[config.mk]
export PLATFORM = asap7
export DESIGN_NAME = shift_ram_burst_flat
export DESIGN_NICKNAME = d
export VERILOG_FILES = /design/src/rtl/shift_ram_burst_pkg.sv /design/src/rtl/shift_ram_burst_if.sv /design/src/rtl/shift_ram_burst_sdp_ram.sv /design/src/rtl/shift_ram_burst.sv /design/src/flat_wrapper.sv
export SDC_FILE = /design/constraint.sdc
export NUM_CORES = 2
export LEC_CHECK = 0
export BUFFER_PORTS_ARGS = -buffer_cell BUFx4_ASAP7_75t_R
export CAP_MARGIN = 40
export CORE_ASPECT_RATIO = 0.7
export CORE_UTILIZATION = 57
export CORNER = BC
export CTS_CLUSTER_DIAMETER = 15
export DETAILED_ROUTE_END_ITERATION = 10
export GPL_TIMING_DRIVEN = 0
export PLACE_DENSITY = 0.78
export RECOVER_POWER = 100
export SYNTH_ARGS = -nofsm -noshare
export SYNTH_HDL_FRONTEND = slang
export SYNTH_HIERARCHICAL = 1
export SYNTH_MINIMUM_KEEP_SIZE = 0
export SYNTH_SLANG_ARGS = --single-unit
[constraint.sdc]
# times in ps, capacitances in fF
create_clock -name clk -period 300 [get_ports clk]
set_input_delay 45 -clock clk [delete_from_list [all_inputs] [get_ports clk]]
set_output_delay 45 -clock clk [all_outputs]
set_load 1 [all_outputs]
[src/rtl/shift_ram_burst_pkg.sv]
// Shared types and helpers for the RAM-based burst shift register.
//   state_e   : control FSM state (IDLE accepts samples, BURST replays history)
//   clamp_len : maps a requested replay length onto the legal range 1..depth
package shift_ram_pkg;

  typedef enum logic {
    IDLE  = 1'b0,
    BURST = 1'b1
  } state_e;

  // A length of 0 still replays the new sample alone.
  // Anything beyond the buffer depth is capped at the whole buffer.
  function automatic int unsigned clamp_len(input int unsigned len,
                                            input int unsigned depth);
    if (len == 0)     return 1;
    if (len > depth)  return depth;
    return len;
  endfunction

endpackage

[src/rtl/shift_ram_burst_if.sv]
// Sample / burst bus of shift_ram_burst.
//   master : sample producer and burst consumer (drives clr, din, sin, len)
//   slave  : the shift register itself (drives dout, dshift, dvalid, dlast,
//            sout, busy, overrun, fill)
interface shift_ram_burst_if #(
  parameter int DATA_W = 8,
  parameter int ADDR_W = 8
) ();
  logic              clr;
  logic [DATA_W-1:0] din;
  logic              sin;
  logic [ADDR_W:0]   len;
  logic [DATA_W-1:0] dout;
  logic [DATA_W-1:0] dshift;
  logic              dvalid;
  logic              dlast;
  logic              sout;
  logic              busy;
  logic              overrun;
  logic [ADDR_W:0]   fill;

  modport master (
    output clr, din, sin, len,
    input  dout, dshift, dvalid, dlast, sout, busy, overrun, fill
  );

  modport slave (
    input  clr, din, sin, len,
    output dout, dshift, dvalid, dlast, sout, busy, overrun, fill
  );
endinterface

[src/rtl/shift_ram_burst_sdp_ram.sv]
// Simple dual-port RAM: one write port, one registered read port.
//   clk     : clock
//   rst_n   : async active-low reset, clears the read register only
//   we_i    : write enable, writes wdata_i at waddr_i
//   re_i    : read enable, loads mem[raddr_i] into rdata_o
//   rzero_i : synchronously loads 0 into rdata_o (wins over re_i)
//   rdata_o : read data, one cycle after the address
// Array contents are never initialised or reset.
module sdp_ram #(
  parameter int DATA_W = 8,
  parameter int ADDR_W = 8
) (
  input  logic              clk,
  input  logic              rst_n,
  input  logic              we_i,
  input  logic [ADDR_W-1:0] waddr_i,
  input  logic [DATA_W-1:0] wdata_i,
  input  logic              re_i,
  input  logic              rzero_i,
  input  logic [ADDR_W-1:0] raddr_i,
  output logic [DATA_W-1:0] rdata_o
);

  logic [DATA_W-1:0] mem [2**ADDR_W];

  always_ff @(posedge clk) begin
    if (we_i) mem[waddr_i] <= wdata_i;
  end

  // Output register doubles as the block's data output, so it carries the
  // zero-forcing needed for masked and idle words.
  always_ff @(posedge clk or negedge rst_n) begin
    if (!rst_n)       rdata_o <= '0;
    else if (rzero_i) rdata_o <= '0;
    else if (re_i)    rdata_o <= mem[raddr_i];
  end

endmodule

[src/rtl/shift_ram_burst.sv]
// RAM-based shift register with burst replay.
// Each accepted sample is written into a circular buffer, then the newest
// L samples are replayed oldest-first as one framed burst.
//   clk   : clock
//   rst_n : async active-low reset
//   bus   : slave side of shift_ram_burst_if
//           in : clr (sync clear), din, sin (sample strobe), len (replay length)
//           out: dout (last sample), dshift/dvalid/dlast (burst), sout (burst
//                start), busy, overrun (sticky), fill (valid history count)
module shift_ram_burst
  import shift_ram_pkg::*;
#(
  parameter int DATA_W = 8,
  parameter int ADDR_W = 8
) (
  input  logic             clk,
  input  logic             rst_n,
  shift_ram_burst_if.slave bus
);

  localparam int unsigned   DEPTH   = 2**ADDR_W;
  localparam logic [ADDR_W:0] DEPTH_V = (ADDR_W+1)'(DEPTH);

  state_e            state_q;
  logic [ADDR_W-1:0] wptr_q;
  logic [ADDR_W-1:0] raddr_q;
  logic [ADDR_W-1:0] age_q;     // age of the word being read; counts down to 0
  logic [ADDR_W:0]   fill_q;
  logic              first_q;
  logic              overrun_q;
  logic [DATA_W-1:0] dout_q;
  logic              dvalid_q;
  logic              dlast_q;
  logic              sout_q;

  logic [ADDR_W:0]   len_c;
  logic [ADDR_W-1:0] raddr_d;
  logic [ADDR_W-1:0] age_d;
  logic [ADDR_W:0]   fill_d;
  logic              accept;
  logic              rd_en;
  logic              masked;
  logic              burst_last;

  assign len_c   = (ADDR_W+1)'(clamp_len(32'(bus.len), DEPTH));
  // Oldest word of the burst; L = DEPTH lands on wptr+1 via natural wrap.
  assign raddr_d = wptr_q - len_c[ADDR_W-1:0] + ADDR_W'(1);
  assign age_d   = ADDR_W'(len_c - (ADDR_W+1)'(1));
  assign fill_d  = (fill_q == DEPTH_V) ? fill_q : fill_q + (ADDR_W+1)'(1);

  assign accept     = (state_q == IDLE) && bus.sin && !bus.clr;
  assign rd_en      = (state_q == BURST) && !bus.clr;
  // History older than what was written since the last clear reads as zero.
  assign masked     = {1'b0, age_q} >= fill_q;
  assign burst_last = (age_q == '0);

  // Writes happen only in IDLE and reads only in BURST, so the two ports
  // never touch the same cycle and read-during-write behaviour is moot.
  sdp_ram #(
    .DATA_W (DATA_W),
    .ADDR_W (ADDR_W)
  ) u_ram (
    .clk     (clk),
    .rst_n   (rst_n),
    .we_i    (accept),
    .waddr_i (wptr_q),
    .wdata_i (bus.din),
    .re_i    (rd_en),
    .rzero_i (!rd_en || masked),
    .raddr_i (raddr_q),
    .rdata_o (bus.dshift)
  );

  always_ff @(posedge clk or negedge rst_n) begin
    if (!rst_n) begin
      state_q   <= IDLE;
      wptr_q    <= '0;
      raddr_q   <= '0;
      age_q     <= '0;
      fill_q    <= '0;
      first_q   <= 1'b0;
      overrun_q <= 1'b0;
      dout_q    <= '0;
      dvalid_q  <= 1'b0;
      dlast_q   <= 1'b0;
      sout_q    <= 1'b0;
    end else if (bus.clr) begin
      // dout is deliberately held across a clear.
      state_q   <= IDLE;
      wptr_q    <= '0;
      fill_q    <= '0;
      first_q   <= 1'b0;
      overrun_q <= 1'b0;
      dvalid_q  <= 1'b0;
      dlast_q   <= 1'b0;
      sout_q    <= 1'b0;
    end else begin
      dvalid_q <= 1'b0;
      dlast_q  <= 1'b0;
      sout_q   <= 1'b0;
      case (state_q)
        IDLE: begin
          if (bus.sin) begin
            dout_q  <= bus.din;
            wptr_q  <= wptr_q + ADDR_W'(1);
            fill_q  <= fill_d;
            raddr_q <= raddr_d;
            age_q   <= age_d;
            first_q <= 1'b1;
            state_q <= BURST;
          end
        end
        BURST: begin
          if (bus.sin) overrun_q <= 1'b1;
          // Framing flags ride alongside the RAM read so they line up with
          // the data one cycle later.
          dvalid_q <= 1'b1;
          dlast_q  <= burst_last;
          sout_q   <= first_q;
          first_q  <= 1'b0;
          raddr_q  <= raddr_q + ADDR_W'(1);
          age_q    <= age_q - ADDR_W'(1);
          if (burst_last) state_q <= IDLE;
        end
        default: state_q <= IDLE;
      endcase
    end
  end

  assign bus.dout    = dout_q;
  assign bus.dvalid  = dvalid_q;
  assign bus.dlast   = dlast_q;
  assign bus.sout    = sout_q;
  assign bus.busy    = (state_q == BURST);
  assign bus.overrun = overrun_q;
  assign bus.fill    = fill_q;

endmodule

[src/flat_wrapper.sv]
// flat-port wrapper written by rule: the top's interface ports become plain ports
module shift_ram_burst_flat import shift_ram_pkg::*;
#(
  parameter int DATA_W = 8,
  parameter int ADDR_W = 8
)
  (clk, rst_n, bus_clr, bus_din, bus_sin, bus_len, bus_dout, bus_dshift, bus_dvalid, bus_dlast, bus_sout, bus_busy, bus_overrun, bus_fill);
  shift_ram_burst_if #(.DATA_W(DATA_W), .ADDR_W(ADDR_W)) bus_i ();
  input  logic clk;
  input  logic rst_n;
  input wire logic [$bits(bus_i.clr)-1:0] bus_clr;
  input wire logic [$bits(bus_i.din)-1:0] bus_din;
  input wire logic [$bits(bus_i.sin)-1:0] bus_sin;
  input wire logic [$bits(bus_i.len)-1:0] bus_len;
  output wire logic [$bits(bus_i.dout)-1:0] bus_dout;
  output wire logic [$bits(bus_i.dshift)-1:0] bus_dshift;
  output wire logic [$bits(bus_i.dvalid)-1:0] bus_dvalid;
  output wire logic [$bits(bus_i.dlast)-1:0] bus_dlast;
  output wire logic [$bits(bus_i.sout)-1:0] bus_sout;
  output wire logic [$bits(bus_i.busy)-1:0] bus_busy;
  output wire logic [$bits(bus_i.overrun)-1:0] bus_overrun;
  output wire logic [$bits(bus_i.fill)-1:0] bus_fill;
  assign bus_i.clr = bus_clr;
  assign bus_i.din = bus_din;
  assign bus_i.sin = bus_sin;
  assign bus_i.len = bus_len;
  assign bus_dout = bus_i.dout;
  assign bus_dshift = bus_i.dshift;
  assign bus_dvalid = bus_i.dvalid;
  assign bus_dlast = bus_i.dlast;
  assign bus_sout = bus_i.sout;
  assign bus_busy = bus_i.busy;
  assign bus_overrun = bus_i.overrun;
  assign bus_fill = bus_i.fill;
  shift_ram_burst #(.DATA_W(DATA_W), .ADDR_W(ADDR_W)) u_core (.clk(clk), .rst_n(rst_n), .bus(bus_i));
endmodule
# ---- After elaboration in Yosys (flattened, before gate mapping)
# Memory sizes are Yosys's and may differ from the RTL's.
# Index checks and enable logic that the tools add are counted.
dict set report word_totals {
  mem_bits_rw 2048
  elab_cells 82
  mem_count 1
  input_bits 21
  register_bits 55
  output_inout_bits 30
}
# memory words word_bits rd rd_clocked_by_memory_dff write_ports line_no
set memory_table {}
lappend memory_table {u_core.u_ram.mem 256 8 1 0 1 shift_ram_burst_sdp_ram.sv:24} ;# logic [DATA_W-1:0] mem [2**ADDR_W];
dict set report op_classes {
  add_sub_neg 7
  bitwise 2
  order_cmp 2
  n_mux 37
  n_reduce_logical 16
  eq_ne 5
}
# cell count
set op_table {}
lappend op_table {{$mux W8} 9}
lappend op_table {{$mux W9} 4}
lappend op_table {{$pmux W8 S2} 2}
lappend op_table {{$add A8 B1 Y8 const B} 3}
lappend op_table {{$mux W1} 20}
lappend op_table {{$sub A8 B1 Y8 const B} 2}
lappend op_table {{$add A9 B1 Y9 const B} 1}
lappend op_table {{$eq A9 B9 Y1 const B} 1}
lappend op_table {{$ge A8 B9 Y1} 1}
lappend op_table {{$gt A9 B9 Y1 const B} 1}
lappend op_table {{$logic_not A9 Y1} 1}
lappend op_table {{$logic_not A8 Y1} 1}
lappend op_table {{$sub A8 B8 Y8} 1}
lappend op_table {{$ne A2 B2 Y1 const B} 3}
lappend op_table {{$reduce_and A2 Y1} 3}
lappend op_table {{$reduce_and A3 Y1} 2}
lappend op_table {{$reduce_bool A2 Y1} 3}
lappend op_table {{$pmux W1 S2} 2}
lappend op_table {{$logic_and A1 B1 Y1} 3}
lappend op_table {{$ne A3 B3 Y1 const B} 1}
lappend op_table {{$logic_not A1 Y1} 2}
lappend op_table {{$not A1 Y1} 2}
lappend op_table {{$logic_or A1 B1 Y1} 1}

# ---- Logic depth before layout (Yosys ltp)
dict set report logic_depth {
  word_depth 9
  mapped_depth 15
  ltp_nobuf 11
}

# ---- Modules after synthesis
# The synthesis kept the hierarchy.
# mod cells_each area_per_inst_um2 seq_area_each_um2 instances
set modules_own_cells {}
lappend modules_own_cells {sdp_ram 10693 1382.578 600.229 1}
lappend modules_own_cells {shift_ram_burst 407 52.298 17.817 1}

# ---- Worst setup path after synthesis
# Ideal clock, no wire load.
dict set report synth_path {
  path_type {register to register}
  startpoint {register u_core.state_q (netlist: u_core/bus.busy)}
  endpoint {memory u_core.u_ram.mem[122][6]}
  t_arrival_ps 324.6
  period_less_slack_ps 332.5
  path_buffers 6
  path_slack_ps -32.5
  stages_incl_launch_ff 15
  t_required_ps 292.1
  setup_time_ps 7.9
  path_cell_list {DFFASRHQNx1 -> BUFx6f -> NAND2x2 -> OR2x2 -> INVx1 -> BUFx2 -> BUFx2 -> INVx1 -> OR5x1 -> BUFx2 -> BUFx2 -> NOR2x1 -> BUFx2 -> NOR2x1 -> AO21x1}
}
dict set report synth_via {
  elab_chain_cells 5
}
# element line_no
set synth_lines {}
lappend synth_lines {{from (decl)} shift_ram_burst.sv:24} ;# state_e state_q;
lappend synth_lines {{from (signal assigned)} shift_ram_burst.sv:76} ;# state_q <= IDLE;
lappend synth_lines {{from (signal assigned)} shift_ram_burst.sv:89} ;# state_q <= IDLE;
lappend synth_lines {{from (signal assigned)} shift_ram_burst.sv:110} ;# state_q <= BURST;
lappend synth_lines {{$not A1 Y1} shift_ram_burst.sv:51} ;# assign accept = (state_q == IDLE) && bus.sin && !bus.clr;
lappend synth_lines {{$logic_and A1 B1 Y1 (2 in a row)} shift_ram_burst.sv:51}
lappend synth_lines {{named net u_core.accept} shift_ram_burst.sv:40} ;# logic accept;
lappend synth_lines {{$mux W1} shift_ram_burst_sdp_ram.sv:27} ;# if (we_i) mem[waddr_i] <= wdata_i;
lappend synth_lines {{$mux W1 (implied by the code)} shift_ram_burst_sdp_ram.sv:27}
lappend synth_lines {{to (decl)} shift_ram_burst_sdp_ram.sv:24}
# The timed path passes the listed nets, and every way through them passes these cells.

# ---- Final worst setup path
dict set report layout_path {
  startpoint {register u_core.raddr_q[0]}
  endpoint {register u_core.u_ram.rdata_o[5]}
}
dict set report layout_via {
  elab_chain_cells 3
}
# element line_no
set layout_lines {}
lappend layout_lines {{from (decl)} shift_ram_burst.sv:26} ;# logic [ADDR_W-1:0] raddr_q;
lappend layout_lines {{from (signal assigned)} shift_ram_burst.sv:107} ;# raddr_q <= raddr_d;
lappend layout_lines {{from (signal assigned)} shift_ram_burst.sv:121} ;# raddr_q <= raddr_q + ADDR_W'(1);
lappend layout_lines {{$mem_v2 Z256 W8} n/a}
lappend layout_lines {{$mux W8} shift_ram_burst_sdp_ram.sv:35} ;# else if (re_i) rdata_o <= mem[raddr_i];
lappend layout_lines {{$mux W8} shift_ram_burst_sdp_ram.sv:34} ;# else if (rzero_i) rdata_o <= '0;
lappend layout_lines {{to (signal assigned)} shift_ram_burst_sdp_ram.sv:35}
lappend layout_lines {{to (decl)} shift_ram_burst_sdp_ram.sv:21} ;# output logic [DATA_W-1:0] rdata_o
# Every way passes these cells. The select of a mux whose other input is x is not followed.
# A chain may end at the register's enable or synchronous reset.

==> key figures <==
Synth
  – Synth top area cells: DFFHQNx1 42%, AO21x1 14%, NOR2x1 12%, BUFx2 4.9%, OA211x2 4.7%
  – Count of cell types in the netlist: 50
  – Ys async rst share: 0.0262
  – Yosys reg bits: 2103
  – Synthesized area: 1430 sq um
  – Top FF cell, synth: DFFHQNx1
  – Sequential area share after synthesis: 0.431
  – Area leader, netlist: DFFHQNx1
  – Synth Instances: 11100
  – Top cell type's share of synthesized area: 0.416
  – Yosys warning total: 34
  – Count leader, synth: AO21x1
  – Top post-synthesis cells by count: 2326 x AO21x1, 2048 x DFFHQNx1, 2019 x NOR2x1
  – Syn_area_per_cell: 0.129 sq um

Timing
  – Max-slew violations: 0
  – Setup_tns: -117663 ps
  – Achievable frequency: 2420 MHz
  – Slew Limit Headroom: 0.519
  – Clock Skew: 15.2 ps
  – Fin crit period: 414 ps
  – Final setup fails: 2058
  – Tcrit/Tclk final: 1.38
  – Fin worst setup slack: -114 ps
  – Worst-Margin Slew: 154 ps
  – Worst Hold Slack: 15.6 ps
  – RSZ-0062 raised after global routing: yes
  – Hold Vio Cnt, Final: 0

Floorplan
  – Die Span X: 62.0 um
  – Overall die height: 44.0 um
  – IO Count: 51
  – DIE AREA: 2730 sq um
  – Initial Util: 0.572
  – Core ar.: 2510 sq um
  – FP Rows: 155

Detailed routing
  – Post-route DRC violation count: 0
  – Vias: 137000
  – Final WL: 74.0 mm
  – Via-to-Cell Ratio: 11.1
  – Iter 0 DRT Violations: 5318
  – DRT Pass-1 Iters: 8
  – DR WL/cell: 5.98 um
  – Post-DRT Antenna Nets: 0

Clock tree
  – CTS Buf Count: 95
  – CTS tree: done
  – Worst-path clk slew: 15 ps
  – Clk root buf: BUFx16f
  – Clk sinks: 2103
  – CTS Buffer Depth: 3
  – Worst-Skew Late Latency: 95 ps
  – H-tree depth: 3

Cells and area
  – Fill cells: 11400
  – Design area: 1630 sq um
  – P&R area growth vs syn: 13.3%
  – Cell Count, Final, Fillers Out: 12400
  – Nets: 11800
  – Share of cells above drive strength 1: 0.308
  – # diodes: 0

Global route
  – Overall Global Routing Usage: 0.304
  – Gr ovfl total: 0
  – First-pass GRT wire length: 90.3 mm
  – Largest net degree at the start of global routing: 56
  – Vias in the first global route: 99700

Placement
  – Inst Count DP: 11700
  – RD Place Congestion: 0.841
  – Port Buffers: 48
  – Setup WS pre-CTS: -190 ps
  – DP HPWL: 49.9 mm
  – Placed Area: 1460 sq um

Critical path
  – Reg2Reg Launch Point: u_core/raddr_q[0]
  – R2r endpoint: u_core/u_ram/rdata_o[5]
  – CP arrival: 491 ps
  – Crit Path Max Fanout: 10
  – Crit path launch type: register
  – WP data required: 377 ps
  – R2r worst-path depth: 12
  – CP Class: register to register
  – CP Capture Type: register
  – Setup slack, reg-to-reg: -114 ps

Power and ir drop
  – Peak supply drop: 13.1 mV
  – Pwr/cell area: 18900 nW/um^2
  – Leak Pwr: 1140 nW

Min path
  – Hold Crit Class: input pin to async pin

Run status
  – Failing checks: setup timing
  – Status: complete, but fails checks

Flow run
  – Max-cap viol count: 0
[through the flow]
step,util,power (mW)
6_report,0.648,30.8
5_1_grt,0.648,30.1
4_1_cts,0.622,29.3
3_5_place_dp,0.582,19.8
3_3_place_gp,0.582,19.8
2_1_floorplan,-,16.1
[flip-flops by register name, summed over array words and instances, names as in the netlist]
register              cells
u_core/bus.dlast          1
u_core/u_ram/rdata_o      8
u_core/bus.busy           1
u_core/bus.dvalid         1
u_core/bus.dout           8
u_core/bus.overrun        1
u_core/u_ram/mem       2048
u_core/age_q              8
u_core/first_q            1
u_core/bus.fill           9
u_core/bus.sout           1
u_core/raddr_q            8
u_core/wptr_q             8
[metal layers]
layer | vias to the layer above | track usage | routed length, um
M1 | 38800 | - | -
M2 | 67700 | 0.562 | 15700
M3 | 21400 | 0.462 | 25700
M4 | 6658 | 0.352 | 22000
M5 | 2428 | 0.131 | 6600
M6 | 156 | 0.0559 | 3900
M7 | - | 0.00149 | 115
[cell families after synthesis]
| group | count (synthesis) | synth area share |
|---|---|---|
| compound gates | 3669 | 0.264 |
| xor+xnor | 13 | 0.00145 |
| fa+ha+maj | 4 | 0.000417 |
| buf+inv | 1470 | 0.0673 |
| flops | 2103 | 0.431 |
| other cells | 2 | 0.0000610 |
| simple gates | 3839 | 0.236 |
[worst max-delay path, stage by stage, from the launching register on]
cell and delay [ps]:
DFFASRHQNx1 44, BUFx6f 17, INVx8 7, BUFx6f 23, BUFx4f 19, AND2x2 19
BUFx3 24, OA211x2 47, OR4x1 29, AND3x1 17, OR5x1 50, AO221x1 38
AO32x1 27
[timing repair]
action | 4_1_cts | 5_1_grt
setup endpoints to repair | 2057 | 2056
gates resized for setup | 993 | 766
pin swaps | 82 | 64
setup buffers | 97 | 326
cloned | 7 | 62
endpoints found under the hold margin | 141 | 20
hold buffers | 43 | 2
[cells in the final DEF, fill, tap and decap left out, types with 28 or more instances in the layout]
| cell | Yosys | final |
|---|---|---|
| AO21x1 | 2326 | 2318 |
| DFFHQNx1 | 2048 | 2048 |
| NOR2x1 | 2019 | 1850 |
| NAND2x1 | 669 | 651 |
| OA211x2 | 584 | 584 |
| BUFx2 | 971 | 570 |
| BUFx3 | 59 | 429 |
| INVx1 | 423 | 415 |
| OR2x2 | 380 | 380 |
| AND2x2 | 402 | 342 |
| BUFx6f | 7 | 291 |
| AOI211x1 | 213 | 213 |
| NOR2x2 | 0 | 169 |
| OAI21x1 | 161 | 161 |
| AND3x1 | 179 | 159 |
| BUFx12f | 1 | 150 |
| OA21x2 | 129 | 129 |
| BUFx4f | 4 | 128 |
| BUFx24 | 0 | 103 |
| OR4x1 | 103 | 103 |
| AO221x1 | 63 | 63 |
| AND2x4 | 0 | 58 |
| OA33x2 | 58 | 58 |
| DFFASRHQNx1 | 55 | 55 |
| TIEHIx1 | 2 | 55 |
| BUFx4 | 0 | 54 |
| OR3x1 | 51 | 51 |
| AO33x2 | 43 | 43 |
| INVx3 | 1 | 28 |
[power breakdown]
group | switching [mW] | internal [mW] | leakage, nW | total (mW)
combinational | 7.32 | 3.71 | 823 | 11.0
clock | 3.96 | 5.19 | 54.9 | 9.15
sequential | 0.0725 | 10.5 | 261 | 10.6
[layout make-up]
cell class                 instances  area (sq um)  share of cell area
clock buffer                     140          51.1              0.0314
timing repair buffer             584          62.5              0.0384
sequential                      2103           618               0.380
buffer                          1026           118              0.0729
tap                              467          13.6             0.00838
inverter                         428          19.2              0.0118
tie                               55          2.41             0.00148
clock inverter                    36          3.65             0.00224
multi-input combinational       7527           737               0.453
[worst max-delay path by stage]
| stage | startpoint | end | slack [ps] |
|---|---|---|---|
| CTS | u_core/raddr_q[0] | u_core/u_ram/rdata_o[6] | -75 |
| finish | u_core/raddr_q[0] | u_core/u_ram/rdata_o[5] | -114 |
| global route | u_core/raddr_q[0] | u_core/u_ram/rdata_o[0] | -84 |
| floorplan | u_core/bus.busy | u_core/u_ram/mem[6][6] | 0.2 |
| global placement | u_core/raddr_q[1] | u_core/u_ram/rdata_o[6] | -189 |
| detailed placement | u_core/raddr_q[1] | u_core/u_ram/rdata_o[6] | -190 |
Power figures use the tool's default switching activity.
